**src/rtl/expr_result_pkg.sv**
```systemverilog
// Field layout of the 90-bit packed expression-result bus {y0,...,y17}, y0 at the MSB.
// Shared by the unpacker top and its field extractor.
package expr_result_pkg;

  localparam int NUM_FIELDS = 18;
  localparam int PACKED_W   = 90;

  typedef logic [4:0] field_idx_t;

  // Fields repeat in groups of three (widths 4,5,6); every second group is signed.
  function automatic int field_width(input field_idx_t k);
    return 4 + (int'(k) % 3);
  endfunction

  function automatic logic field_signed(input field_idx_t k);
    return (int'(k) % 6) >= 3;
  endfunction

  function automatic int field_msb(input field_idx_t k);
    int r;
    r = int'(k) % 3;
    return PACKED_W - 1 - 15 * (int'(k) / 3) - ((r == 0) ? 0 : (r == 1) ? 4 : 9);
  endfunction

endpackage

```
**src/rtl/expr_field_extract.sv**
```systemverilog
// Combinational slice of one field from the packed word, sign- or zero-extended to OUT_W.
// With EXPR_UNPACK_SIG_EN defined it also exposes the raw (unextended) field bits.
module expr_field_extract
  import expr_result_pkg::*;
#(
  parameter int OUT_W = 8
) (
  input  logic [PACKED_W-1:0] i_word,
  input  field_idx_t          i_idx,
`ifdef EXPR_UNPACK_SIG_EN
  output logic [5:0]          o_raw,
`endif
  output logic [OUT_W-1:0]    o_field,
  output logic                o_signed
);

  logic [5:0] w_bits;
  logic [5:0] w_raw;
  logic [5:0] w_mask;
  logic       w_top;
  logic       w_fill;

  always_comb begin
    w_bits   = 6'(i_word >> (field_msb(i_idx) - field_width(i_idx) + 1));
    o_signed = field_signed(i_idx);
    case (field_width(i_idx))
      4:       begin w_mask = 6'h0F; w_top = w_bits[3]; end
      5:       begin w_mask = 6'h1F; w_top = w_bits[4]; end
      default: begin w_mask = 6'h3F; w_top = w_bits[5]; end
    endcase
    w_raw  = w_bits & w_mask;
    w_fill = o_signed & w_top;
    // Bits above the field width carry the fill value, both inside and beyond bit 5.
    o_field = OUT_W'(w_raw | (w_fill ? ~w_mask : 6'h00));
    for (int b = 6; b < OUT_W; b++) o_field[b] = w_fill;
  end

`ifdef EXPR_UNPACK_SIG_EN
  assign o_raw = w_raw;
`endif

endmodule

```
**src/rtl/expr_result_unpacker.sv**
```systemverilog
// Unpacks one 90-bit expression-result word into 18 extended field beats (valid/ready both sides).
// Optional EXPR_UNPACK_SIG_EN adds a per-word rotate-xor signature on sig_out/sig_valid.
module expr_result_unpacker
  import expr_result_pkg::*;
#(
  parameter int OUT_W     = 8,
  parameter bit MSB_FIRST = 1'b1
) (
  input  logic                clk,
  input  logic                rst_n,
  input  logic                in_valid,
  output logic                in_ready,
  input  logic [PACKED_W-1:0] in_data,
  output logic                out_valid,
  input  logic                out_ready,
  output logic [4:0]          out_idx,
  output logic [OUT_W-1:0]    out_field,
  output logic                out_signed,
  output logic                out_last
`ifdef EXPR_UNPACK_SIG_EN
  ,
  output logic [15:0]         sig_out,
  output logic                sig_valid
`endif
);

  typedef enum logic {S_IDLE, S_EMIT} state_t;

  localparam field_idx_t FIRST_IDX = MSB_FIRST ? field_idx_t'(0) : field_idx_t'(NUM_FIELDS - 1);
  localparam field_idx_t LAST_IDX  = MSB_FIRST ? field_idx_t'(NUM_FIELDS - 1) : field_idx_t'(0);

  state_t              r_state;
  field_idx_t          r_cnt;
  logic [PACKED_W-1:0] r_word;
  logic                w_at_last;
  logic                w_in_hs;
  logic                w_out_hs;

  assign out_valid = (r_state == S_EMIT);
  assign out_idx   = r_cnt;
  assign w_at_last = (r_cnt == LAST_IDX);
  assign out_last  = out_valid && w_at_last;
  // Accepting during the last beat lets the next word follow with no bubble.
  assign in_ready  = (r_state == S_IDLE) || (w_at_last && out_ready);
  assign w_in_hs   = in_valid && in_ready;
  assign w_out_hs  = out_valid && out_ready;

`ifdef EXPR_UNPACK_SIG_EN
  logic [5:0] w_raw;
`endif

  expr_field_extract #(.OUT_W(OUT_W)) u_extract (
    .i_word   (r_word),
    .i_idx    (r_cnt),
`ifdef EXPR_UNPACK_SIG_EN
    .o_raw    (w_raw),
`endif
    .o_field  (out_field),
    .o_signed (out_signed)
  );

  always_ff @(posedge clk or negedge rst_n) begin
    if (!rst_n) begin
      r_state <= S_IDLE;
      r_cnt   <= '0;
      r_word  <= '0;
    end else begin
      case (r_state)
        S_IDLE: begin
          if (w_in_hs) begin
            r_word  <= in_data;
            r_cnt   <= FIRST_IDX;
            r_state <= S_EMIT;
          end
        end
        S_EMIT: begin
          if (w_out_hs) begin
            if (!w_at_last) begin
              r_cnt <= MSB_FIRST ? r_cnt + 5'd1 : r_cnt - 5'd1;
            end else if (w_in_hs) begin
              r_word <= in_data;
              r_cnt  <= FIRST_IDX;
            end else begin
              r_state <= S_IDLE;
            end
          end
        end
        default: r_state <= S_IDLE;
      endcase
    end
  end

`ifdef EXPR_UNPACK_SIG_EN
  logic [15:0] r_sig;
  logic [15:0] w_sig_next;

  assign w_sig_next = {r_sig[14:0], r_sig[15]} ^ {10'b0, w_raw};

  // sig_out captures the folded value including the last field, so it is valid even when a new word loads.
  always_ff @(posedge clk or negedge rst_n) begin
    if (!rst_n) begin
      r_sig     <= '0;
      sig_out   <= '0;
      sig_valid <= 1'b0;
    end else begin
      sig_valid <= w_out_hs && w_at_last;
      if (w_out_hs && w_at_last) sig_out <= w_sig_next;
      if (w_in_hs)       r_sig <= '0;
      else if (w_out_hs) r_sig <= w_sig_next;
    end
  end
`endif

endmodule

```
**config.mk**
```make
export PLATFORM = asap7
export DESIGN_NAME = expr_result_unpacker
export DESIGN_NICKNAME = d
export VERILOG_FILES = /design/src/rtl/expr_result_pkg.sv /design/src/rtl/expr_field_extract.sv /design/src/rtl/expr_result_unpacker.sv
export SDC_FILE = /design/constraint.sdc
export NUM_CORES = 1
export LEC_CHECK = 0
export ABC_CLOCK_PERIOD_IN_PS = 760
export BUFFER_PORTS_ARGS = -buffer_cell BUFx2_ASAP7_75t_R
export CORE_UTILIZATION = 40
export CORNER = TC
export CTS_CLUSTER_SIZE = 24
export DETAILED_ROUTE_END_ITERATION = 8
export GPL_TIMING_DRIVEN = 0
export SLEW_MARGIN = 20
export SYNTH_ARGS = -nofsm -noshare
export SYNTH_HDL_FRONTEND = slang
export SYNTH_SLANG_ARGS = --single-unit
```
**constraint.sdc**
```tcl
# times in ps, capacitances in fF
create_clock -name clk -period 760 [get_ports clk]
set_input_delay 114 -clock clk [delete_from_list [all_inputs] [get_ports clk]]
set_output_delay 114 -clock clk [all_outputs]
set_load 5 [all_outputs]
```
==> results of run 1 <==
worst max-delay path: stages (launching register included):
cell and delay [ps]:
DFFASRHQNx1 75, INVx2 16, BUFx6f 21, BUFx12f 18, OA211x2 35, INVx1 8
OA211x2 27, XNOR2x2 39, FAx1 71, OR2x2 33, AND2x4 19, FAx1 42
BUFx3 31, BUFx6f 21, BUFx6f 18, OR3x1 38, AO21x1 33, AND4x1 22
OR3x1 34, OA211x2 39, AOI21x1 17, BUFx3 20, BUFx6f 18
routing by layer:
metal	track usage [%]	share of wire (%)	routed length, um
M6	0.1053	0.41	25
M3	28.01	45	2722
M5	5.248	5.3	321
M4	7.887	18	1087
M2	31.54	31	1877
M7	0.2608	0.15	9
cell usage after synthesis, drive strengths merged:
master	count
XNOR2	7
AOI221	4
AND5	8
AO32	22
OR3	108
AO21	200
TIEHI	1
FA	4
AOI211	25
INV	41
NOR3	2
OA33	2
OR5	4
NAND2	64
OA222	3
AO31	3
AND2	36
NOR2	91
OR2	61
OA211	109
AO211	7
AO22	2
OA21	53
OAI21	19
XOR2	4
AO33	3
BUF	145
NAND3	2
AOI21	16
OAI22	5
DFFASRHQN	96
AND4	18
OA22	10
OA221	3
OR4	26
AOI22	2
AO221	19
AND3	69
OA31	9
stage by stage:
stage / cell area [um2] / hold slack, ps / worst slack [ps] / std cells
floorplan: 160.9 / 67.87 / -27.38 / 1398
global placement: 173.1 / 71.05 / -126.3 / 1652
detailed placement: 173.8 / 70.41 / -123.2 / 1654
CTS: 181.5 / 52.38 / -127.3 / 1703
global route: 182.7 / 50.27 / -150.1 / 1713
finish: 182.7 / 52.43 / -126.8 / 1713
sequential cells by signal (all words and copies together) (netlist names):
| name | cells |
|---|---|
| r_word | 90 |
| out_idx | 5 |
| out_valid | 1 |
final timing paths:
kind,start,end,slack (ps),cells after the start
setup / recovery,out_idx[2]$_DFFE_PN0P_,out_field[6],-127,22
hold / removal,rst_n,r_word[45]$_DFFE_PN0P_,52,1
setup reg to reg,out_idx[0]$_DFFE_PN0P_,r_word[11]$_DFFE_PN0P_,169,14
hold reg to reg,r_word[27]$_DFFE_PN0P_,r_word[27]$_DFFE_PN0P_,69,2
max in group asynchronous,rst_n,r_word[55]$_DFFE_PN0P_,591,3
min in group clk,in_data[63],r_word[63]$_DFFE_PN0P_,58,2
timing repair:
action                     CTS  global route
setup endpoints to repair    8             8
setup buffers               35            10
cloned                       2             0
pin swaps                   23            16
gates resized for setup     83             5
hold endpoints to repair     0             0
final cells by class:
type                       count  area [um2]
inverter                      41       1.925
buffer                       144       14.36
multi-input combinational   1020       106.4
clock inverter                 2      0.2041
fill                        2152       199.4
clock buffer                  11       1.268
tap                          144       4.199
timing repair buffer         159       13.68
tie                           96       4.199
sequential                    96       36.39
cell usage in the layout, fill, tap and decap left out, types with 10 or more instances in the layout:
master | netlist | final
AOI211x1 | 25 | 25
OR3x1 | 108 | 108
DFFASRHQNx1 | 96 | 96
OA21x2 | 53 | 53
NAND2x1 | 64 | 62
AND2x2 | 35 | 34
AND3x1 | 69 | 69
AO21x1 | 200 | 200
NOR2x1 | 90 | 89
OAI21x1 | 19 | 19
BUFx2 | 134 | 199
BUFx6f | 5 | 27
AND4x1 | 18 | 18
AO221x1 | 19 | 19
INVx1 | 39 | 36
OR4x1 | 26 | 26
OR2x2 | 61 | 60
OA22x2 | 10 | 10
BUFx12f | 0 | 12
AOI21x1 | 16 | 16
OA211x2 | 109 | 109
AO32x1 | 22 | 22
BUFx4 | 0 | 11
BUFx3 | 4 | 52
TIEHIx1 | 1 | 96
logic make-up after synthesis:
family	after synthesis	share of synthesized area, %
compound gates	516	38.09
simple gates	489	28.50
buf+inv	186	8.308
flops	96	23.41
xor+xnor	11	1.144
fa+ha+maj	4	0.5251
other cells	1	0.02813
==> flow_summary.yaml, run 1 <==
status:
  status: "complete, but fails checks"
  violations: "negative setup slack"
setup_path:
  cp.arrival_ps: 773
  critPathMaxFanout: 10
  crit_path_end_kind: "output port"
  start_kind: "flip-flop"
  path_class: "reg2out"
  critPathRequiredTime_ps: 646
cts:
  cts_tree: "built"
  cts_buffers: 9
  cts_sinks: 96
  clk_latency_ps: 73
  cts_root_buf: "BUFx4"
  postCtsHoldBufs: 0
  clk_pin_slew_worst_paths_ps: 31
  cts-htree-levels: 3
  clock_path_buffers: 2
detailed_routing:
  drc: 0
  drtIter0Drc: 582
  wl_um: 6043
  vias_per_cell: 9.267
  wl_per_cell_um: 3.528
  num_vias: 15880
  drt_pass1_iterations: 4
  ant_nets: 0
placement:
  dpl.hpwl_um: 4501
  place_congestion: 0.7379
  port_buffers: 110
timing:
  finalSetupViolCount: 8
  rsz0062_at_grt: "yes"
  fmax_mhz: 1128
  period_needed_ps: 886.8
  tns_ps: -821.7
  clock_skew_ps: 7.391
  tightest_slew_ps: 105.9
  fin_crit_sh_pct: 116.7
  slew_violations: 0
  max_slew_margin_pct: 66.91
  fin_ws_ps: -126.8
  hold_viol: 0
global_route:
  grt_max_degree: 35
  grt_pass1_vias: 13760
  gr-total-overflow: 0
  grt_usage_pct: 14.81
  grt_pass1_wl_um: 8467
final_layout:
  insertedDiodeCount: 0
  final_core_utilization_pct: 47.81
  nets: 1665
  drive_gt1_share_pct: 40.47
  area_growth_pct: 17.49
floorplan:
  core_area_um2: 382.1
  die_h_um: 21.72
  boundaryPins: 111
  start_util_pct: 40.69
  die_w_um: 21.72
  dieArea_um2: 471.5
  core.rowCount: 72
synthesis:
  synth_top_area_share_pct: 23.41
  synth_area_leader_cell: "DFFASRHQNx1"
  ys_warn_count: 1
  synth_area_per_cell_um2: 0.1193
  synth.cell_area_um2: 155.5
  synthesis.instances: 1303
  synth.area.top_cells: "DFFASRHQNx1, AO21x1, OA211x2"
  synth_seq_cells: 96
  ys_types: 48
  synth-seq-area-share_pct: 23.41
job:
  cap_violations: 0
hold_path:
  min_path_type: "in2async"
Power of run 1 is not shown: default switching activity piles up to over one toggle a cycle in this logic, so the estimate is an artifact.
==> run 2: changes to the inputs <==
--- a/config.mk
+++ b/config.mk
@@ -9,9 +9,11 @@
 export BUFFER_PORTS_ARGS = -buffer_cell BUFx2_ASAP7_75t_R
 export CORE_UTILIZATION = 40
 export CORNER = TC
+export CTS_BUF_LIST = BUFx16f_ASAP7_75t_R
 export CTS_CLUSTER_SIZE = 24
 export DETAILED_ROUTE_END_ITERATION = 8
 export GPL_TIMING_DRIVEN = 0
+export SETUP_SLACK_MARGIN = 2.0
 export SLEW_MARGIN = 20
 export SYNTH_ARGS = -nofsm -noshare
 export SYNTH_HDL_FRONTEND = slang
==> flow_summary.yaml, run 2 (synthesis gave the netlist of run 1 again) <==
status:
  status: "complete, but fails checks"
  violations: "negative setup slack"
setup_path:
  critPathMaxFanout: 6
  cpMaxStageDelayCell: "FAx1"
  crit_chain: "BUFx6f > BUFx12f > BUFx12f > BUFx12f > OA211x2 > INVx1 > OA211x2 > XNOR2x2 > FAx1 > OR2x2 > AND2x4 > FAx1 > BUFx3 > BUFx6f > AND2x4 > AO33x2 > OR5x1 > OA221x2 > OA211x2 > AOI21x1 > BUFx3 > BUFx6f"
  r2r_cells: 15
  r2r-end: "r_word[84]$_DFFE_PN0P_"
  critPathRequiredTime_ps: 646
  crit_buf_inv: 9
  start_kind: "flip-flop"
  cp_num_cells: 22
  crit_path_end_kind: "output port"
  crit_family: "compound AO/OA/AOI/OAI gates"
  critPathMaxStageDelay_ps: 66
  cp.arrival_ps: 748
  path_class: "reg2out"
  r2r-start: "out_idx[0]$_DFFE_PN0P_"
  timing.reg2reg.setup_slack_ps: 165
timing:
  slew_violations: 0
  fin_crit_sh_pct: 113.5
  hold_ws_ps: 70.49
  period_needed_ps: 862.4
  rsz0062_at_grt: "yes"
  hold_viol: 0
  finalSetupViolCount: 8
  fmax_mhz: 1160
  max_slew_margin_pct: 70.98
  fin_ws_ps: -102.4
  tns_ps: -635.1
  tightest_slew_ps: 92.85
  clock_skew_ps: 6.131
detailed_routing:
  drc: 0
  wl_um: 6103
  drtIter0Drc: 454
  ant_nets: 0
  wl_m3_um: 2774
  num_vias: 15740
  wl_m2_um: 1943
  vias_per_cell: 9.067
  route.m4.wl_um: 996
  drt_pass1_iterations: 4
  wl_per_cell_um: 3.516
floorplan:
  die_h_um: 21.72
  core.rowCount: 72
  core_area_um2: 382.1
  die_w_um: 21.72
  dieArea_um2: 471.5
  boundaryPins: 111
  start_util_pct: 40.69
hold_path:
  hold_end: "r_word[27]$_DFFE_PN0P_"
  whs_path_depth: 2
  min_path_type: "reg2reg"
  hold_start: "r_word[27]$_DFFE_PN0P_"
placement:
  port_buffers: 110
  place_congestion: 0.7474
  dpl.hpwl_um: 4527
final_layout:
  nets: 1686
  insertedDiodeCount: 0
  fill_cells: 2126
  drive_gt1_share_pct: 41.39
  largest_reg_flops: 90
  final_cell_mix: "BUFx2, AO21x1, OA211x2"
  area_growth_pct: 20.36
  max_flop_register: "r_word"
cts:
  postCtsHoldBufs: 0
  clock_path_buffers: 2
  cts_sinks: 96
  cts_root_buf: "BUFx16f"
  cts_tree: "built"
  clk_pin_slew_worst_paths_ps: 13
  cts-htree-levels: 3
  cts_buffers: 9
  clk_latency_ps: 54
global_route:
  gr-total-overflow: 0
  grt_pass1_vias: 13540
  grt_max_degree: 41
  grt_usage_pct: 14.92
  grt_pass1_wl_um: 8487
job:
  cap_violations: 0
-- run 2: cell count changes in the layout (fill, tap and decap cells not counted), moves of 2 or more --
cell,previous run,this run
INVx1,36,38
BUFx8,2,0
BUFx6f,27,30
BUFx16f,2,10
INVx4,1,3
BUFx12f,12,14
BUFx4,11,1
BUFx3,52,70
NAND2x2,2,4
BUFx4f,9,7
NAND2x1,62,60
-- run 2: through the flow --
step	std cells	cell area, um2	util, %	setup WS (ps)
6_report	1736	187.1	48.97	-102.4
4_1_cts	1704	183.3	47.97	-107.3
2_1_floorplan	1398	160.9	-	-27.38
5_1_grt	1736	187.1	48.97	-121.8
3_3_place_gp	1652	173.2	45.31	-117.2
3_5_place_dp	1654	173.9	45.52	-118.1
-- run 2: cell type report --
type	count	area (um2)	area share, %
buffer	144	14.52	7.760
inverter	41	1.925	1.028
sequential	96	36.39	19.45
clock buffer	9	2.887	1.543
timing repair buffer	180	15.91	8.500
tap	144	4.199	2.244
clock inverter	6	0.4666	0.2493
tie	96	4.199	2.244
multi-input combinational	1020	106.6	56.98
-- run 2: worst min-delay path, cell delays in order, from the launching register on --
cell,delay [ps]
DFFASRHQNx1,52
INVx1,11
AO21x1,21
-- run 2: per-layer routing --
| layer | vias up | share of wire (%) | GRT usage, % |
|---|---|---|---|
| M2 | 8329 | 32 | 31.91 |
| M7 | - | 0.26 | 0.3912 |
| M3 | 1741 | 45 | 28.33 |
| M5 | 24 | 5.6 | 5.518 |
| M1 | 5301 | - | - |
| M4 | 339 | 16 | 7.268 |
| M6 | 6 | 0.44 | 0.2238 |
-- run 2: what timing repair did --
action | 4_1_cts | 5_1_grt
pin swaps | 16 | 27
setup buffers | 36 | 28
gates cloned | 0 | 4
gates resized for setup | 79 | 22
endpoints found under the setup margin | 8 | 8
-- run 2: worst max-delay path by stage --
| stage | endpoint | slack (ps) | from |
|---|---|---|---|
| after floorplan | out_field[6] | -27 | out_idx[3]$_DFFE_PN0P_ |
| after global placement | out_field[7] | -117 | out_idx[0]$_DFFE_PN0P_ |
| after detailed placement | out_field[6] | -118 | out_idx[0]$_DFFE_PN0P_ |
| after CTS | out_field[6] | -107 | out_idx[3]$_DFFE_PN0P_ |
| after global routing | out_field[7] | -122 | out_idx[3]$_DFFE_PN0P_ |
| final | out_field[7] | -102 | out_idx[3]$_DFFE_PN0P_ |
Power of run 2 is left out for the same reason.
==> run 3: changes to the inputs <==
--- a/config.mk
+++ b/config.mk
@@ -6,13 +6,14 @@
 export NUM_CORES = 1
 export LEC_CHECK = 0
 export ABC_CLOCK_PERIOD_IN_PS = 760
-export BUFFER_PORTS_ARGS = -buffer_cell BUFx2_ASAP7_75t_R
-export CORE_UTILIZATION = 40
+export BUFFER_PORTS_ARGS = -buffer_cell BUFx3_ASAP7_75t_R
+export CORE_UTILIZATION = 55
 export CORNER = TC
 export CTS_BUF_LIST = BUFx16f_ASAP7_75t_R
 export CTS_CLUSTER_SIZE = 24
 export DETAILED_ROUTE_END_ITERATION = 8
 export GPL_TIMING_DRIVEN = 0
+export PLACE_DENSITY = 0.79
 export SETUP_SLACK_MARGIN = 2.0
 export SLEW_MARGIN = 20
 export SYNTH_ARGS = -nofsm -noshare
==> flow_summary.yaml, run 3 (synthesis gave the netlist of run 1 again) <==
status:
  status: "complete, but fails checks"
  violations: "negative setup slack"
cts:
  cts_tree: "built"
  cts-htree-levels: 3
  clk_latency_ps: 51
  cts_buffers: 9
  postCtsHoldBufs: 0
  clk_pin_slew_worst_paths_ps: 14
  cts_root_buf: "BUFx16f"
  cts_sinks: 96
  clock_path_buffers: 2
setup_path:
  cp.arrival_ps: 753
  r2r_cells: 14
  critPathRequiredTime_ps: 646
  crit_path_end_kind: "output port"
  path_class: "reg2out"
  critPathMaxFanout: 19
  start_kind: "flip-flop"
timing:
  rsz0062_at_grt: "yes"
  fmax_mhz: 1153
  tightest_slew_ps: 106.6
  finalSetupViolCount: 8
  clock_skew_ps: 4.605
  fin_ws_ps: -107.4
  max_slew_margin_pct: 66.69
  slew_violations: 0
  period_needed_ps: 867.4
  fin_crit_sh_pct: 114.1
  hold_viol: 0
job:
  cap_violations: 0
floorplan:
  boundaryPins: 111
  die_w_um: 18.81
  core.rowCount: 61
  core_area_um2: 275.7
  dieArea_um2: 353.9
  die_h_um: 18.81
  start_util_pct: 56.39
global_route:
  grt_pass1_wl_um: 7937
  grt_usage_pct: 18.03
  grt_max_degree: 38
  grt_pass1_vias: 13740
  gr-total-overflow: 0
detailed_routing:
  ant_nets: 0
  drtIter0Drc: 537
  num_vias: 15890
  wl_um: 5503
  vias_per_cell: 9.411
  wl_per_cell_um: 3.260
  drt_pass1_iterations: 6
  drc: 0
hold_path:
  min_path_type: "in2async"
final_layout:
  area_growth_pct: 19.02
  max_flop_register: "r_word"
  insertedDiodeCount: 0
  final_cell_mix: "AO21x1, BUFx3, OA211x2"
  largest_reg_flops: 90
  final_common_cell: "AO21x1"
  drive_gt1_share_pct: 40.36
  final_core_utilization_pct: 67.12
  post-route-cell-area_um2: 185.0
  nets: 1659
placement:
  dpl.hpwl_um: 4108
  post_dp_cell_area_um2: 174.8
  place_congestion: 0.7521
  port_buffers: 110
## run 3: cell count changes in the layout (fill, tap and decap cells not counted), sizes merged
cell / previous run / this run
BUF: 333 / 306
INV: 47 / 46
CKINVDC: 0 / 2
## run 3: worst max-delay path, cell delays in order, from the launching register on
cell,delay [ps]
DFFASRHQNx1,66
BUFx6f,26
BUFx12f,19
OR2x2,25
BUFx4f,25
BUFx6f,30
AO32x1,36
AO221x1,35
FAx1,64
BUFx3,27
FAx1,39
BUFx3,30
BUFx6f,21
BUFx6f,18
OR3x1,25
AOI211x1,24
OR5x1,55
OA221x2,28
OA211x2,42
AOI21x1,17
BUFx3,20
BUFx6f,18
## run 3: metrics by stage
stage / hold slack, ps / cells / setup TNS [ps] / worst slack (ps)
2_1_floorplan: 67.87 / 1398 / -98.60 / -27.38
3_3_place_gp: 70.87 / 1630 / -664.2 / -100.2
3_5_place_dp: 71.70 / 1632 / -652.1 / -101.7
4_1_cts: 70.14 / 1677 / -511.6 / -97.18
5_1_grt: 68.09 / 1688 / -746.9 / -124.0
6_report: 67.78 / 1688 / -628.4 / -107.4
## run 3: worst paths after layout
path	to	slack, ps	from
min in group clk	r_word[21]$_DFFE_PN0P_	72	r_word[21]$_DFFE_PN0P_
max in group asynchronous	r_word[60]$_DFFE_PN0P_	571	rst_n
worst max-delay path	out_field[6]	-107	out_idx[1]$_DFFE_PN0P_
worst min-delay path	r_word[10]$_DFFE_PN0P_	68	rst_n
worst min register to register	r_word[21]$_DFFE_PN0P_	72	r_word[21]$_DFFE_PN0P_
worst max register to register	r_word[76]$_DFFE_PN0P_	192	out_idx[0]$_DFFE_PN0P_
## run 3: final cells by class
type,count,area (um2)
fillers,1529,90.66
clock buffers,9,2.887
inverters,41,1.895
flip-flops and latches,96,36.39
well taps,122,3.558
multi-input cells,1020,106.5
repair buffers,155,15.10
tie cells,96,4.199
plain buffers,142,13.56
clock inverters,7,0.9623
## run 3: routing by layer
layer / track usage (%) / wire (um) / vias to the layer above
M1: - / - / 5247
M2: 37.91 / 1512 / 7992
M3: 34.40 / 2425 / 2091
M4: 9.946 / 1135 / 480
M5: 6.409 / 358 / 73
M6: 0.06912 / 62 / 2
M7: 0.2841 / 8 / -
## run 3: timing repair
item	in CTS	in global routing
gates cloned	1	1
pin swaps	18	33
resized for setup	62	15
setup endpoints to repair	8	8
setup buffers	29	14
endpoints found under the hold margin	0	0
Power of run 3 is left out for the same reason.
